## src/rtl/addatone_pkg.sv

```systemverilog
// Shared definitions for the additive oscillator: sequencer state encoding and default widths.
package addatone_pkg;

    localparam int DIV_BIT   = 8;
    localparam int FREQ_BIT  = 32;
    localparam int HARMONICS = 64;
    localparam int HARM_BIT  = 6;

    typedef enum logic [1:0] {
        IDLE,
        RESTART,
        ISSUE,
        DONE
    } state_t;

endpackage

```

## src/rtl/harmonic_sequencer_scale_mult.sv

```systemverilog
// scale_mult: one amplitude channel; reloads on restart, saturating-subtracts its scale on each start.
module scale_mult #(
    parameter int DIV_BIT = addatone_pkg::DIV_BIT
) (
    input  logic               clock,
    input  logic               reset,
    input  logic               restart,
    input  logic               start,
    input  logic [DIV_BIT-1:0] init,
    input  logic [DIV_BIT-1:0] scale,
    output logic [DIV_BIT-1:0] mult
);

    always_ff @(posedge clock) begin
        if (reset) begin
            mult <= '0;
        end else if (restart) begin
            mult <= init;
        end else if (start) begin
            mult <= (mult > scale) ? mult - scale : '0;
        end
    end

endmodule

```

## src/rtl/harmonic_sequencer.sv

```systemverilog
// Per-sample frame controller: issues harmonics 0..HARMONICS-1 with phase increment and amplitude.
// Optional build macro HARM_COUNT_EN adds o_count, the harmonics accepted in the last completed frame.
module harmonic_sequencer #(
    parameter int DIV_BIT   = addatone_pkg::DIV_BIT,
    parameter int FREQ_BIT  = addatone_pkg::FREQ_BIT,
    parameter int HARMONICS = addatone_pkg::HARMONICS,
    parameter int HARM_BIT  = addatone_pkg::HARM_BIT
) (
    input  logic                i_clock,
    input  logic                i_reset,
    input  logic                i_sample_tick,
    input  logic [FREQ_BIT-1:0] i_freq,
    input  logic [FREQ_BIT-1:0] i_nyquist,
    input  logic [DIV_BIT-1:0]  i_initial,
    input  logic [DIV_BIT-1:0]  i_scale_odd,
    input  logic [DIV_BIT-1:0]  i_scale_even,
    input  logic                i_ready,
    output logic                o_valid,
    output logic [HARM_BIT-1:0] o_harmonic,
    output logic [FREQ_BIT-1:0] o_freq,
    output logic [DIV_BIT-1:0]  o_mult,
    output logic                o_busy,
    output logic                o_done,
    output logic                o_overrun
`ifdef HARM_COUNT_EN
    ,
    output logic [HARM_BIT:0]   o_count
`endif
);
    import addatone_pkg::*;

    state_t              state;
    logic [FREQ_BIT-1:0] freq_q;
    logic [FREQ_BIT-1:0] nyq_q;
    logic [FREQ_BIT-1:0] acc;
    logic [DIV_BIT-1:0]  scale_odd_q;
    logic [DIV_BIT-1:0]  scale_even_q;
    logic [HARM_BIT-1:0] h;
    logic                restart_ch;
    logic                accept;
    logic                start_odd;
    logic                start_even;
    logic [DIV_BIT-1:0]  odd_mult;
    logic [DIV_BIT-1:0]  even_mult;
    logic [DIV_BIT-1:0]  odd_post;
    logic [DIV_BIT-1:0]  even_post;
    logic [FREQ_BIT:0]   next_sum;
    logic                last;
`ifdef HARM_COUNT_EN
    logic [HARM_BIT:0]   cnt;
`endif

    assign restart_ch = (state == RESTART);
    assign accept     = (state == ISSUE) && o_valid && i_ready;
    assign start_odd  = accept && h[0];
    assign start_even = accept && !h[0];

    // Channels reload only while in RESTART, the same cycle the other inputs are captured,
    // so feeding i_initial directly is equivalent to using a latched copy.
    scale_mult #(.DIV_BIT(DIV_BIT)) u_odd (
        .clock   (i_clock),
        .reset   (i_reset),
        .restart (restart_ch),
        .start   (start_odd),
        .init    (i_initial),
        .scale   (scale_odd_q),
        .mult    (odd_mult)
    );

    scale_mult #(.DIV_BIT(DIV_BIT)) u_even (
        .clock   (i_clock),
        .reset   (i_reset),
        .restart (restart_ch),
        .start   (start_even),
        .init    (i_initial),
        .scale   (scale_even_q),
        .mult    (even_mult)
    );

    // Mirror the channel step combinationally so the zero-amplitude exit is decided on acceptance.
    assign odd_post  = start_odd  ? ((odd_mult  > scale_odd_q)  ? odd_mult  - scale_odd_q  : '0) : odd_mult;
    assign even_post = start_even ? ((even_mult > scale_even_q) ? even_mult - scale_even_q : '0) : even_mult;
    assign next_sum  = {1'b0, acc} + {1'b0, freq_q};
    assign last      = (h == HARM_BIT'(HARMONICS - 1))
                    || next_sum[FREQ_BIT]
                    || (next_sum[FREQ_BIT-1:0] > nyq_q)
                    || ((odd_post == '0) && (even_post == '0));

    assign o_harmonic = h;
    assign o_freq     = acc;
    assign o_mult     = h[0] ? odd_mult : even_mult;

    always_ff @(posedge i_clock) begin
        if (i_reset) begin
            state        <= IDLE;
            freq_q       <= '0;
            nyq_q        <= '0;
            acc          <= '0;
            scale_odd_q  <= '0;
            scale_even_q <= '0;
            h            <= '0;
            o_valid      <= 1'b0;
            o_busy       <= 1'b0;
            o_done       <= 1'b0;
            o_overrun    <= 1'b0;
`ifdef HARM_COUNT_EN
            cnt          <= '0;
            o_count      <= '0;
`endif
        end else begin
            if (i_sample_tick && (state != IDLE)) begin
                o_overrun <= 1'b1;
            end
            case (state)
                IDLE: begin
                    if (i_sample_tick) begin
                        state  <= RESTART;
                        o_busy <= 1'b1;
                    end
                end
                RESTART: begin
                    freq_q       <= i_freq;
                    nyq_q        <= i_nyquist;
                    scale_odd_q  <= i_scale_odd;
                    scale_even_q <= i_scale_even;
                    acc          <= i_freq;
                    h            <= '0;
                    o_valid      <= 1'b1;
                    state        <= ISSUE;
`ifdef HARM_COUNT_EN
                    cnt          <= '0;
`endif
                end
                ISSUE: begin
                    if (accept) begin
`ifdef HARM_COUNT_EN
                        cnt <= cnt + 1'b1;
`endif
                        if (last) begin
                            state   <= DONE;
                            o_valid <= 1'b0;
                            o_done  <= 1'b1;
`ifdef HARM_COUNT_EN
                            o_count <= cnt + 1'b1;
`endif
                        end else begin
                            h   <= h + 1'b1;
                            acc <= next_sum[FREQ_BIT-1:0];
                        end
                    end
                end
                DONE: begin
                    o_done <= 1'b0;
                    o_busy <= 1'b0;
                    state  <= IDLE;
                end
                default: state <= IDLE;
            endcase
        end
    end

endmodule
```

## config.mk

```make
export PLATFORM = asap7
export DESIGN_NAME = harmonic_sequencer
export DESIGN_NICKNAME = d
export VERILOG_FILES = /design/src/rtl/addatone_pkg.sv /design/src/rtl/harmonic_sequencer_scale_mult.sv /design/src/rtl/harmonic_sequencer.sv
export SDC_FILE = /design/constraint.sdc
export NUM_CORES = 1
export LEC_CHECK = 0
export BUFFER_PORTS_ARGS = -buffer_cell BUFx4_ASAP7_75t_R
export CAP_MARGIN = 10
export CORE_MARGIN = 1
export CORE_UTILIZATION = 58
export CORNER = TC
export CTS_BUF_LIST = BUFx8_ASAP7_75t_R
export CTS_CLUSTER_DIAMETER = 25
export CTS_CLUSTER_SIZE = 8
export DETAILED_ROUTE_END_ITERATION = 16
export HOLD_SLACK_MARGIN = 2.0
export PLACE_DENSITY = 0.86
export SLEW_MARGIN = 20
export SYNTH_ARGS = -nofsm -noshare
export SYNTH_HDL_FRONTEND = slang
export SYNTH_SLANG_ARGS = --single-unit
```

## constraint.sdc

```tcl
# times in ps, capacitances in fF
create_clock -name i_clock -period 1020 [get_ports i_clock]
set_input_delay 0 -clock i_clock [delete_from_list [all_inputs] [get_ports i_clock]]
set_output_delay 0 -clock i_clock [all_outputs]
set_load 1 [all_outputs]
```

### Word-level counts from Yosys, hierarchy flattened

Index checks and enable logic that the tools add are counted.

| word-level totals | value |
|---|---|
| flip-flop bits (word level) | 140 |
| latch bits | 0 |
| RAM bits | 0 |
| bits in read-only memories | 0 |
| bits of input ports | 92 |
| output and inout bits | 50 |
| word-level logic and storage cells | 75 |
| memories | 0 |

| cells by class | value |
|---|---|
| add/sub/neg operators | 4 |
| $mul | 0 |
| div/mod/pow operators | 0 |
| magnitude comparators | 3 |
| equal/unequal tests | 8 |
| shifts and indexed selects | 0 |
| mux-type cells | 25 |
| bitwise operators | 0 |
| reductions and logical operators | 22 |

Operator list:

| kind | number |
|---|---|
| $mux W32 | 2 |
| $pmux W32 S2 | 1 |
| $mux W8 | 7 |
| $add A32 B32 Y33 | 1 |
| $gt A32 B32 Y1 | 1 |
| $gt A8 B8 Y1 | 2 |
| $logic_not A8 Y1 | 2 |
| $sub A8 B8 Y8 | 2 |
| $mux W6 | 2 |
| $pmux W6 S2 | 1 |
| $reduce_and A3 Y1 | 4 |
| $ne A2 B2 Y1 const B | 4 |
| $pmux W2 S4 | 1 |
| $reduce_bool A2 Y1 | 4 |
| $add A6 B1 Y6 const B | 1 |
| $eq A6 B6 Y1 const B | 1 |
| $logic_and A1 B1 Y1 | 6 |
| $mux W2 | 3 |
| $pmux W1 S2 | 3 |
| $mux W1 | 5 |
| $eq A2 B2 Y1 const B | 2 |
| $logic_or A1 B1 Y1 | 3 |
| $eq A2 B1 Y1 const B | 1 |
| $logic_not A2 Y1 | 1 |
| other kinds (2) | 2 |

### Depth between registers and ports, before layout

Gate-level depths: netlist of the first run.

| depth | value |
|---|---|
| word-level depth | 11 |
| mapped depth | 23 |

### Modules after synthesis

A second synthesis of the first run with hierarchy kept.

| unflattened totals | value |
|---|---|
| cells, all modules | 1396 |
| area total of the unflattened synthesis | 173.721 um^2 |

By module, submodules not included:

| module | times used | cells an instance | area an instance (um^2) | seq. area each (um^2) |
|---|---|---|---|---|
| harmonic_sequencer | 1 | 1184 | 146.602 | 36.158 |
| scale_mult | 2 | 106 | 13.559 | 2.333 |

### Worst setup path after synthesis of the first run

Ideal clock, no wire load.

| path | value |
|---|---|
| path kind | register -> register |
| start | reg scale_even_q[0] |
| end | reg acc[10], in the netlist o_freq[10] |
| arrival | 653.9 ps |
| data required time | 998.5 ps |
| setup slack | 344.6 ps |
| stages on the path, launching flop included | 22 |
| period minus slack after synthesis | 675.4 ps |
| cells stage by stage | DFFHQNx1 > INVx1 > NAND2x1 > FAx1 > INVx1 > FAx1 > FAx1 > OR2x2 > AO221x1 > AO21x1 > AO22x1 > AO32x1 > OR4x1 > OR4x1 > OR4x1 > AND3x1 > AND2x2 > AO21x1 > BUFx3 > BUFx3 > OR3x1 > AOI21x1 |

| between the ends | value |
|---|---|
| word-level cells in the longest chain between the ends | 8 |

Ends and longest elaborated chain:

| item | RTL line | RTL |
|---|---|---|
| from (decl) | harmonic_sequencer.sv:37 | `logic [DIV_BIT-1:0] scale_even_q;` |
| from (signal assigned) | harmonic_sequencer.sv:125 | `scale_even_q <= i_scale_even;` |
| $sub A8 B8 Y8 / $gt A8 B8 Y1 (equally long branches) | harmonic_sequencer.sv:82 | `assign even_post = start_even ? ((even_mult > scale_even_q) ? even_mult - scale_even_q : '0) : even_mult;` |
| $mux W8 * | harmonic_sequencer.sv:82 |  |
| $mux W8 * | - |  |
| $logic_not A8 Y1 * | harmonic_sequencer.sv:87 | `\|\| ((odd_post == '0) && (even_post == '0));` |
| $logic_and A1 B1 Y1 * | harmonic_sequencer.sv:87 |  |
| $logic_or A1 B1 Y1 * | harmonic_sequencer.sv:87 |  |
| $ne A2 B2 Y1 (no source line) * | - |  |
| $reduce_and A3 Y1 (no source line) * | - |  |
| to (signal assigned) | harmonic_sequencer.sv:126 | `acc <= i_freq;` |
| to (signal assigned) | harmonic_sequencer.sv:148 | `acc <= next_sum[FREQ_BIT-1:0];` |
| to (decl) | harmonic_sequencer.sv:35 | `logic [FREQ_BIT-1:0] acc;` |

Every way passes the cells marked *; elsewhere a longest branch is shown, timed or not.
A chain may end at the register's enable or synchronous reset.

### Worst setup path after layout of the first run

| path | value |
|---|---|
| start | reg scale_even_q[0] |
| end | reg acc[28], in the netlist o_freq[28] |

Same word-level chain as after synthesis.

==> impl_metrics.yaml, run 1 <==
run_status:
  outcome: "finished clean"
synthesis:
  ys_warn_count: 1
  synth.ff_latch_count: 140
  synthArstFlopShare_pct: 0
  synth_cells: 1362
  synth_nets: 1462
  avgSynthCellArea_sq_um: 0.123
  synth_cell_types: 46
  yosysSeqAreaShare_pct: 24.4
  syn_area_sq_um: 167
  synthFlopType: "DFFHQNx1"
worst_setup_path:
  critical_path.top_delay_family: "compound AO/OA/AOI/OAI gates"
  path_buf_inv: 3
  crit_chain: "INVx1 > NAND2x1 > FAx1 > INVx1 > FAx1 > FAx1 > OR2x2 > AO221x1 > AO21x1 > AO22x1 > AO32x1 > OR4x1 > OR4x1 > OR4x1 > AND3x1 > AND2x2 > AOI21x1 > BUFx3 > AO221x1 > OA211x2"
  cp.arrival_ps: 841
  startpoint_type: "flip-flop"
  end_kind: "flip-flop"
  crit_path_max_fanout: 21
  crit_type: "flip-flop to flip-flop"
  slowest_stage: "AOI21x1"
  critPathMaxStageDelay_ps: 69
  required_ps: 1071
cells_and_area:
  layout_common_cells: "BUFx2 (149), BUFx4 (141), DFFHQNx1 (140), INVx1 (121), NAND2x1 (120)"
  final_core_util_pct: 68.5
  layout_commonest_cell: "BUFx2"
  antenna_cells: 0
  syn2layout_area_growth_pct: 16.0
  drive_gt1_share_pct: 50.4
  final_nets: 1689
route:
  drc: 0
  routed_wl_um: 4150
  firstDrtPassIters: 4
  avgRoutedWirePerCell_um: 2.40
  drt_iter0_markers: 397
  vias_per_cell: 8.29
  ant_nets: 0
  vias: 14300
floorplanning:
  row_count: 62
  dieArea_sq_um: 360
  die_h_um: 19.0
  start_util_pct: 59.1
  dieWidth_um: 19.0
  core_sq_um: 283
  ios: 142
timing:
  tightest_slew_ps: 252
  relSlewSlack_pct: 21.2
  period_share_pct: 77.5
  hold_violations: 0
  layout_min_cycle_time_ps: 790
  holdWs_ps: 4.14
  skew_ps: 6.65
  setup-tns-final_ps: 0
  fmax_mhz: 1270
  setup_viol: 0
  rsz0062_at_grt: "false"
  final_max_slew_viol_count: 0
cts:
  holdBufCountCts: 149
  cts_resized: 0
  clock_latency_ps: 67
  cts_buffer_depth: 2
  cts_made_buffers: 17
  htree_levels: 4
  cts_setup_buffers: 0
  cts_num_sinks: 140
  clk_pin_slew_ps: 17
  cts_tree: "built"
  cts_root_buffer: "BUFx8"
placement:
  portBuffers: 141
  dp_hpwl_um: 2930
  globalplace.congestion: 0.619
global_route:
  gr-total-overflow: 0
  grt_use_total_pct: 13.8
  grt_pass1_wl_um: 6470
  grt_start_max_net_pins: 95
  grt_pass1_vias: 12900
hold_path:
  hold_path.class: "input pin to flip-flop"
power_and_ir_drop:
  leakage_nw: 183
  powerDensity_mw_per_mm2: 2790
  vdd_drop_max_mv: 1.14
  p_total_w: 0.000541
job:
  drv_cap: 0
==> state kept, by name, indices dropped and copies added, names as in the netlist <==
| name | cells |
|---|---|
| freq_q | 32 |
| state | 2 |
| o_harmonic | 6 |
| o_done | 1 |
| o_overrun | 1 |
| scale_even_q | 8 |
| u_even.mult | 8 |
| o_busy | 1 |
| o_freq | 32 |
| o_valid | 1 |
| scale_odd_q | 8 |
| u_odd.mult | 8 |
| nyq_q | 32 |
==> layer usage <==
metal,GRT usage (%),vias up,share of wire (%),wire [um]
M1,-,5264,-,-
M2,31.9,7747,35,1440
M3,28.8,1139,50,2070
M4,2.73,133,12,518
M5,3.17,2,3.0,124
M6,0,0,0,0
M7,0,-,0,0
==> through the flow <==
stage	instances	instance area, sq um	setup slack [ps]
2_1_floorplan	1362	167	345
3_3_place_gp	1545	179	257
3_5_place_dp	1545	179	239
4_1_cts	1724	194	242
5_1_grt	1724	194	208
6_report	1724	194	230
==> tightest hold or removal path, delay by kind of cell <==
kind / cells / cell delay [ps]
compound gates: 2 / 43
buf+inv: 2 / 38
==> power breakdown <==
part	switching, W	internal, W	leakage (nW)	total (W)
logic	0.0000931	0.000114	147	0.000207
clock network	0.0000666	0.0000672	5.48	0.000134
registers	0.0000187	0.000181	31.2	0.000199
==> cell usage after synthesis (6+ instances only) <==
cell,n,share of area (%)
XOR2x2,54,5.2
OAI21x1,16,1.1
BUFx3,18,0.94
NOR3x1,7,0.67
OR3x1,68,3.6
AOI211x1,12,1.3
NOR2x1,38,2.0
AO221x1,19,1.7
FAx1,8,0.98
OA211x2,111,7.7
AO211x2,7,0.98
OR2x2,33,1.7
MAJx2,32,2.5
OA21x2,96,5.9
DFFHQNx1,140,24
OR4x1,22,1.3
XNOR2x2,58,5.6
AOI21x1,31,2.2
AO22x1,9,0.71
AO32x1,19,1.3
AND2x2,73,3.8
NAND2x1,120,6.3
AO21x1,61,3.2
AND3x1,40,2.1
INVx1,122,3.2
AOI221x1,6,0.73
BUFx2,66,2.9
AND4x1,30,1.8
==> logic make-up after synthesis <==
family	after synthesis	share of synthesized area, %
adder cells (fa/ha/maj)	40	3.49
AO/OA/AOI/OAI	405	28.7
AND/OR/NAND/NOR	450	24.8
buffers and inverters	211	7.41
flip-flops	140	24.4
XOR/XNOR	116	11.2
==> layout make-up <==
class | instances | area (sq um)
multi-input cells | 1011 | 114
fillers | 1401 | 89.1
flip-flops and latches | 140 | 40.8
repair buffers | 297 | 25.9
inverters | 122 | 5.35
well taps | 124 | 3.62
clock buffers | 19 | 3.32
clock inverters | 11 | 0.860
==> worst paths after layout <==
check | from | endpoint | slack, ps | depth (start not counted)
hold / removal | i_initial[6] | u_odd.mult[6] | 4 | 4
setup reg to reg | scale_even_q[0] | o_freq[28] | 230 | 20
hold reg to reg | o_overrun | o_overrun | 69 | 2
setup / recovery | scale_even_q[0] | o_freq[28] | 230 | 20
Power figures use the tool's default switching activity.
==> run 2, diff against run 1 <==
--- a/config.mk
+++ b/config.mk
@@ -5,6 +5,7 @@
 export SDC_FILE = /design/constraint.sdc
 export NUM_CORES = 1
 export LEC_CHECK = 0
+export ABC_AREA = 1
 export BUFFER_PORTS_ARGS = -buffer_cell BUFx4_ASAP7_75t_R
 export CAP_MARGIN = 10
 export CORE_MARGIN = 1
@@ -15,7 +16,7 @@
 export CTS_CLUSTER_SIZE = 8
 export DETAILED_ROUTE_END_ITERATION = 16
 export HOLD_SLACK_MARGIN = 2.0
-export PLACE_DENSITY = 0.86
+export PLACE_DENSITY = 0.85
 export SLEW_MARGIN = 20
 export SYNTH_ARGS = -nofsm -noshare
 export SYNTH_HDL_FRONTEND = slang
==> constraint.sdc (replaced) <==
# times in ps, capacitances in fF
create_clock -name i_clock -period 810 [get_ports i_clock]
set_input_delay 0 -clock i_clock [delete_from_list [all_inputs] [get_ports i_clock]]
set_output_delay 0 -clock i_clock [all_outputs]
set_load 1 [all_outputs]
==> run 2 against run 1 <==
- register-to-register slack worse by 72 ps
- first-iteration DRC count down 56%
- maximum frequency up 21%
- die area up 10%
- final area up 14%
- wire length up 5.2%
- sequential share of layout area down 2.6 points
- count of clock-buffer cells in the layout up 1
- largest power group unchanged
==> impl_metrics.yaml, run 2 <==
run_status:
  outcome: "finished clean"
power_and_ir_drop:
  powerDensity_mw_per_mm2: 3670
  leakage_nw: 204
  vdd_drop_max_mv: 1.53
synthesis:
  yosysSeqAreaShare_pct: 22.0
  synth_cells: 1591
  yosys.area.top_type: "DFFHQNx1"
  synth.area.top_cells: "DFFHQNx1 (22%), AOI21x1 (11%), OAI21x1 (8.0%)"
  synth_nets: 1691
  synthFlopType: "DFFHQNx1"
  synth_top_area_share_pct: 22.0
  synthArstFlopShare_pct: 0
  yosysMostFrequentCell: "INVx1"
  avgSynthCellArea_sq_um: 0.117
  synth_cell_types: 44
  ys_warn_count: 1
  synth_common_cells: "INVx1 (232), AOI21x1 (170), NAND2x1 (162)"
  synth.ff_latch_count: 140
  syn_area_sq_um: 186
global_route:
  grt_start_max_net_pins: 72
  grt_pass1_wl_um: 6900
  gr-total-overflow: 0
  grt_use_total_pct: 13.7
  grt_pass1_vias: 14300
timing:
  skew_ps: 6.19
  fmax_mhz: 1530
  fin_ws_ps: 158
  setup_viol: 0
  setup-tns-final_ps: 0
  relSlewSlack_pct: 21.6
  hold_violations: 0
  period_share_pct: 80.5
  holdWs_ps: 5.18
  rsz0062_at_grt: "false"
  final_max_slew_viol_count: 0
  layout_min_cycle_time_ps: 652
  tightest_slew_ps: 251
cts:
  cts_resized: 0
  cts_buffer_depth: 2
  htree_levels: 4
  clk_pin_slew_ps: 18
  cts_root_buffer: "BUFx8"
  clock_latency_ps: 68
  cts_num_sinks: 140
  cts_setup_buffers: 0
  cts_tree: "built"
  cts_made_buffers: 17
worst_setup_path:
  end_kind: "flip-flop"
  required_ps: 856
  reg2reg_slack_ps: 158
  crit_path_max_fanout: 38
  crit_start: "u_even.mult[0]"
  regToRegStartpoint: "u_even.mult[0]"
  rr_worst_depth: 20
  cp.arrival_ps: 698
  timing.rr.end: "o_freq[28]"
  crit_type: "flip-flop to flip-flop"
  cp-endpoint: "o_freq[28]"
  startpoint_type: "flip-flop"
route:
  firstDrtPassIters: 4
  drc: 0
  vias: 14800
  wl_m3_um: 2300
  wl_m4_um: 456
  ant_nets: 0
  m2Wirelength_um: 1520
  top_layer: "M5"
  routed_wl_um: 4360
  drt_iter0_markers: 174
  vias_per_cell: 7.12
  avgRoutedWirePerCell_um: 2.09
cells_and_area:
  syn2layout_area_growth_pct: 19.0
  final_core_util_pct: 69.5
  antenna_cells: 0
  final_nets: 2038
  drive_gt1_share_pct: 40.1
  layout_common_cells: "BUFx2 (243), INVx1 (229), AOI21x1 (170), NAND2x1 (162), NOR2x1 (152)"
  layout_commonest_cell: "BUFx2"
floorplanning:
  dieArea_sq_um: 396
  ios: 142
  dieWidth_um: 19.9
  core_sq_um: 319
  row_count: 66
  start_util_pct: 58.4
  die_h_um: 19.9
placement:
  dp_hpwl_um: 3130
  place_ws_ps: 170
  portBuffers: 141
  globalplace.congestion: 0.594
hold_path:
  hold_path.class: "input pin to flip-flop"
job:
  drv_cap: 0
[run 2: kinds of logic (layout without fill, tap and decap cells)]
family	after synthesis	count (layout)	synth area share, %
AO/OA/AOI/OAI	539	539	31.9
XOR/XNOR	92	92	7.97
adder cells (fa/ha/maj)	21	21	1.80
buffers and inverters	314	674	9.36
flip-flops	140	140	22.0
AND/OR/NAND/NOR	485	485	27.0
[run 2: metal layers]
metal  GRT usage (%)  up-vias
M4              3.18       99
M2              29.9     8051
M6                 0        0
M5              2.28        0
M7                 0        -
M1                 -     5828
M3              30.3      849
[run 2: final cells by class]
cell class                      instances  area (sq um)
Tap cell                              132          3.85
Fill cell                            1585          97.2
Clock buffer                           20          3.50
Timing Repair Buffer                  392          32.9
Clock inverter                         12          1.28
Sequential cell                       140          40.8
Multi-Input combinational cell       1137           128
Inverter                              250          11.3
[run 2: what timing repair did]
item / 4_1_cts / 5_1_grt
hold buffers: 242 / 1
hold endpoints to repair: 117 / 1
setup endpoints to repair: 0 / 0
[run 2: worst min-delay path by stage]
| stage | start | endpoint | slack (ps) | depth (start not counted) |
|---|---|---|---|---|
| finish | i_initial[6] | u_even.mult[6] | 5 | 5 |
| global route | i_initial[6] | u_even.mult[6] | 2 | 5 |
| CTS | i_initial[6] | u_even.mult[6] | 2 | 5 |
| detailed placement | i_scale_odd[5] | scale_odd_q[5] | 34 | 3 |
| global placement | i_scale_odd[5] | scale_odd_q[5] | 33 | 3 |
| floorplan | i_freq[13] | freq_q[13] | 7 | 2 |
[run 2: per-stage QoR]
step / power [W] / instance area, sq um / cells
6_report: 0.000812 / 221 / 2083
3_3_place_gp: 0.000606 / 199 / 1808
2_1_floorplan: 0.000565 / 186 / 1591
5_1_grt: 0.000833 / 221 / 2083
4_1_cts: 0.000808 / 221 / 2082
3_5_place_dp: 0.000609 / 199 / 1808
[run 2: where the power goes]
group	internal (W)	switching, W
Clock	0.0000907	0.0000910
Combinational	0.000166	0.000205
Sequential	0.000234	0.0000243
Total	0.000491	0.000320
[run 2: worst max-delay path, cell delays in order (launching register included)]
cell and delay [ps]:
DFFHQNx1 58, INVx1 21, OR2x2 30, FAx1 22, INVx1 18, FAx1 37
FAx1 41, AO221x1 44, AOI221x1 20, NOR2x1 41, AOI21x1 22, INVx1 16
OR3x1 32, NOR2x1 14, NAND2x1 12, OAI21x1 24, INVx1 21, AOI21x1 14
BUFx3 79, OAI21x1 27, AOI21x1 15
==> run 3, diff against run 2 <==
--- a/config.mk
+++ b/config.mk
@@ -9,14 +9,14 @@
 export BUFFER_PORTS_ARGS = -buffer_cell BUFx4_ASAP7_75t_R
 export CAP_MARGIN = 10
 export CORE_MARGIN = 1
-export CORE_UTILIZATION = 58
+export CORE_UTILIZATION = 56
 export CORNER = TC
 export CTS_BUF_LIST = BUFx8_ASAP7_75t_R
 export CTS_CLUSTER_DIAMETER = 25
 export CTS_CLUSTER_SIZE = 8
 export DETAILED_ROUTE_END_ITERATION = 16
 export HOLD_SLACK_MARGIN = 2.0
-export PLACE_DENSITY = 0.85
+export PLACE_DENSITY = 0.86
 export SLEW_MARGIN = 20
 export SYNTH_ARGS = -nofsm -noshare
 export SYNTH_HDL_FRONTEND = slang
==> constraint.sdc (replaced) <==
# times in ps, capacitances in fF
create_clock -name i_clock -period 560 [get_ports i_clock]
set_input_delay 0 -clock i_clock [delete_from_list [all_inputs] [get_ports i_clock]]
set_output_delay 0 -clock i_clock [all_outputs]
set_load 1 [all_outputs]
==> run 3 against run 2 <==
- cell count increased by 4.4%
- sequential share of layout area decreased by 0.73 points
- sequential power increased by 43%
- first-iteration DRC count unchanged
- the flow now finishes with violations (negative setup slack)
- clock power increased by 43%
- worst hold slack got worse by 0.34 ps
- largest power group unchanged
- core utilization increased by 0.81 points
==> impl_metrics.yaml, run 3 (synthesis gave the netlist of run 2 again) <==
run_status:
  outcome: "finished, violations left"
  violations: "negative setup slack"
power_and_ir_drop:
  p_clk_share_pct: 21.5
  powerDensity_mw_per_mm2: 5230
  switching_share_pct: 39.6
  combPwrFrac_pct: 47.9
  vdd_drop_max_mv: 2.28
  switching_power_w: 0.000478
  p_total_w: 0.00121
  internal_power_w: 0.000729
  leakage_nw: 221
  p_seq_share_pct: 30.5
worst_setup_path:
  timing.rr.end: "o_freq[21]"
  end_kind: "flip-flop"
  crit_path_max_fanout: 16
  cp.arrival_ps: 632
  startpoint_type: "flip-flop"
  regToRegStartpoint: "u_even.mult[0]"
  reg2reg_slack_ps: -17
  slowest_stage: "DFFHQNx1"
  critical_path.top_delay_family: "compound AO/OA/AOI/OAI gates"
  critPathMaxStageDelay_ps: 56
  rr_worst_depth: 19
  cp_common_cell: "FAx1"
  crit_type: "flip-flop to flip-flop"
  crit_chain: "INVx1 > OR2x2 > FAx1 > INVx1 > FAx1 > FAx1 > AO221x1 > AOI221x1 > NOR2x1 > BUFx3 > AOI22x1 > AND4x1 > NAND2x1 > OAI21x1 > BUFx6f > OAI21x1 > BUFx6f > NAND3x1 > AOI21x1"
  required_ps: 616
  path_buf_inv: 5
cells_and_area:
  antenna_cells: 0
  syn2layout_area_growth_pct: 24.1
  final_nets: 2127
  design_area_sq_um: 231
  layout_common_cells: "BUFx2 (258), INVx1 (226), AOI21x1 (170), NAND2x1 (162), NOR2x1 (151)"
  layout_commonest_cell: "BUFx2"
  drive_gt1_share_pct: 43.2
cts:
  clk_pin_slew_ps: 19
  htree_levels: 4
  cts_made_buffers: 17
  clock_latency_ps: 69
  cts_root_buffer: "BUFx8"
  cts_num_sinks: 140
  cts_buffer_depth: 2
  cts_tree: "built"
global_route:
  grt_pass1_wl_um: 7140
  grt_pass1_vias: 15000
  grt_use_total_pct: 13.5
  gr-total-overflow: 0
  grt_start_max_net_pins: 80
hold_path:
  hold_depth: 4
  hold_path.class: "input pin to flip-flop"
  hp-start: "i_scale_even[0]"
  worstHoldEndpoint: "scale_even_q[0]"
timing:
  holdWs_ps: 4.84
  rsz0062_at_grt: "true"
  relSlewSlack_pct: 24.5
  fmax_mhz: 1730
  hold_violations: 0
  setup-tns-final_ps: -336
  final_max_slew_viol_count: 0
  period_share_pct: 103
  setup_viol: 38
  layout_min_cycle_time_ps: 577
  skew_ps: 6.80
  fin_ws_ps: -16.9
  tightest_slew_ps: 241
placement:
  placed_cell_area_sq_um: 202
  globalplace.congestion: 0.590
  portBuffers: 141
  dp_hpwl_um: 3130
route:
  vias_per_cell: 7.06
  drt_iter0_markers: 174
  drc: 0
  ant_nets: 0
  firstDrtPassIters: 4
  routed_wl_um: 4480
  avgRoutedWirePerCell_um: 2.06
  vias: 15400
floorplanning:
  dieArea_sq_um: 409
  ios: 142
  die_h_um: 20.2
  core_sq_um: 328
  dieWidth_um: 20.2
  row_count: 67
  start_util_pct: 56.6
job:
  drv_cap: 0
-- run 3: cell count changes in the layout (fill, tap and decap cells not counted), sizes merged --
cell     delta
BUF        +87
CKINVDC     +3
INV         -1
-- run 3: worst max-delay path by stage --
stage | startpoint | endpoint | depth (start not counted) | slack (ps)
global placement | u_even.mult[0] | o_freq[20] | 19 | 3
detailed placement | u_even.mult[0] | o_freq[9] | 19 | -12
global route | u_even.mult[0] | o_freq[21] | 19 | -33
finish | u_even.mult[0] | o_freq[21] | 19 | -17
CTS | u_even.mult[0] | o_freq[30] | 20 | -4
floorplan | o_freq[1] | o_freq[12] | 23 | 16
-- run 3: cell type report --
class	instances	area, sq um
Clock buffer	18	3.15
Inverter	250	11.3
Sequential cell	140	40.9
Multi-Input combinational cell	1137	128
Timing Repair Buffer	481	41.5
Clock inverter	14	2.20
Fill cell	1543	97.5
Tap cell	134	3.91
-- run 3: per-stage QoR --
step | instances | worst slack [ps] | util [%]
floorplan | 1591 | 15.6 | -
global placement | 1848 | 2.79 | 61.7
detailed placement | 1848 | -11.6 | 61.7
CTS | 2162 | -4.09 | 69.9
global route | 2174 | -32.7 | 70.3
finish | 2174 | -16.9 | 70.3
-- run 3: power groups by stage --
| stage | Combinational, W | Sequential, W | Clock [W] |
|---|---|---|---|
| 2_1_floorplan | 0.000440 | 0.000378 | 0 |
| 3_3_place_gp | 0.000507 | 0.000378 | 0 |
| 3_5_place_dp | 0.000513 | 0.000379 | 0 |
| 4_1_cts | 0.000568 | 0.000368 | 0.000260 |
| 5_1_grt | 0.000602 | 0.000370 | 0.000270 |
| 6_report | 0.000579 | 0.000368 | 0.000260 |
-- run 3: repair_timing --
action | in CTS | in global routing
pin swaps | 15 | 12
endpoints found under the setup margin | 38 | 39
gates cloned | 4 | 0
gates resized for setup | 14 | 10
hold endpoints to repair | 128 | 1
hold buffers | 257 | 1
setup buffers | 21 | 12
-- run 3: per-layer routing --
metal	vias to the layer above	routed length, um	global-route usage, %
M6	0	1	0
M1	6006	-	-
M7	-	0	0
M3	966	2430	30.5
M2	8247	1460	28.3
M5	2	107	2.99
M4	138	473	2.85
-- run 3: worst register-to-register path, delay by kind of cell (launching register included) --
family,cells,stage delay [ps]
buffers and inverters,5,127
and+or+nand+nor,5,147
DFF,1,56
adders and majority gates,3,97
AOI/OAI and AO/OA,6,138
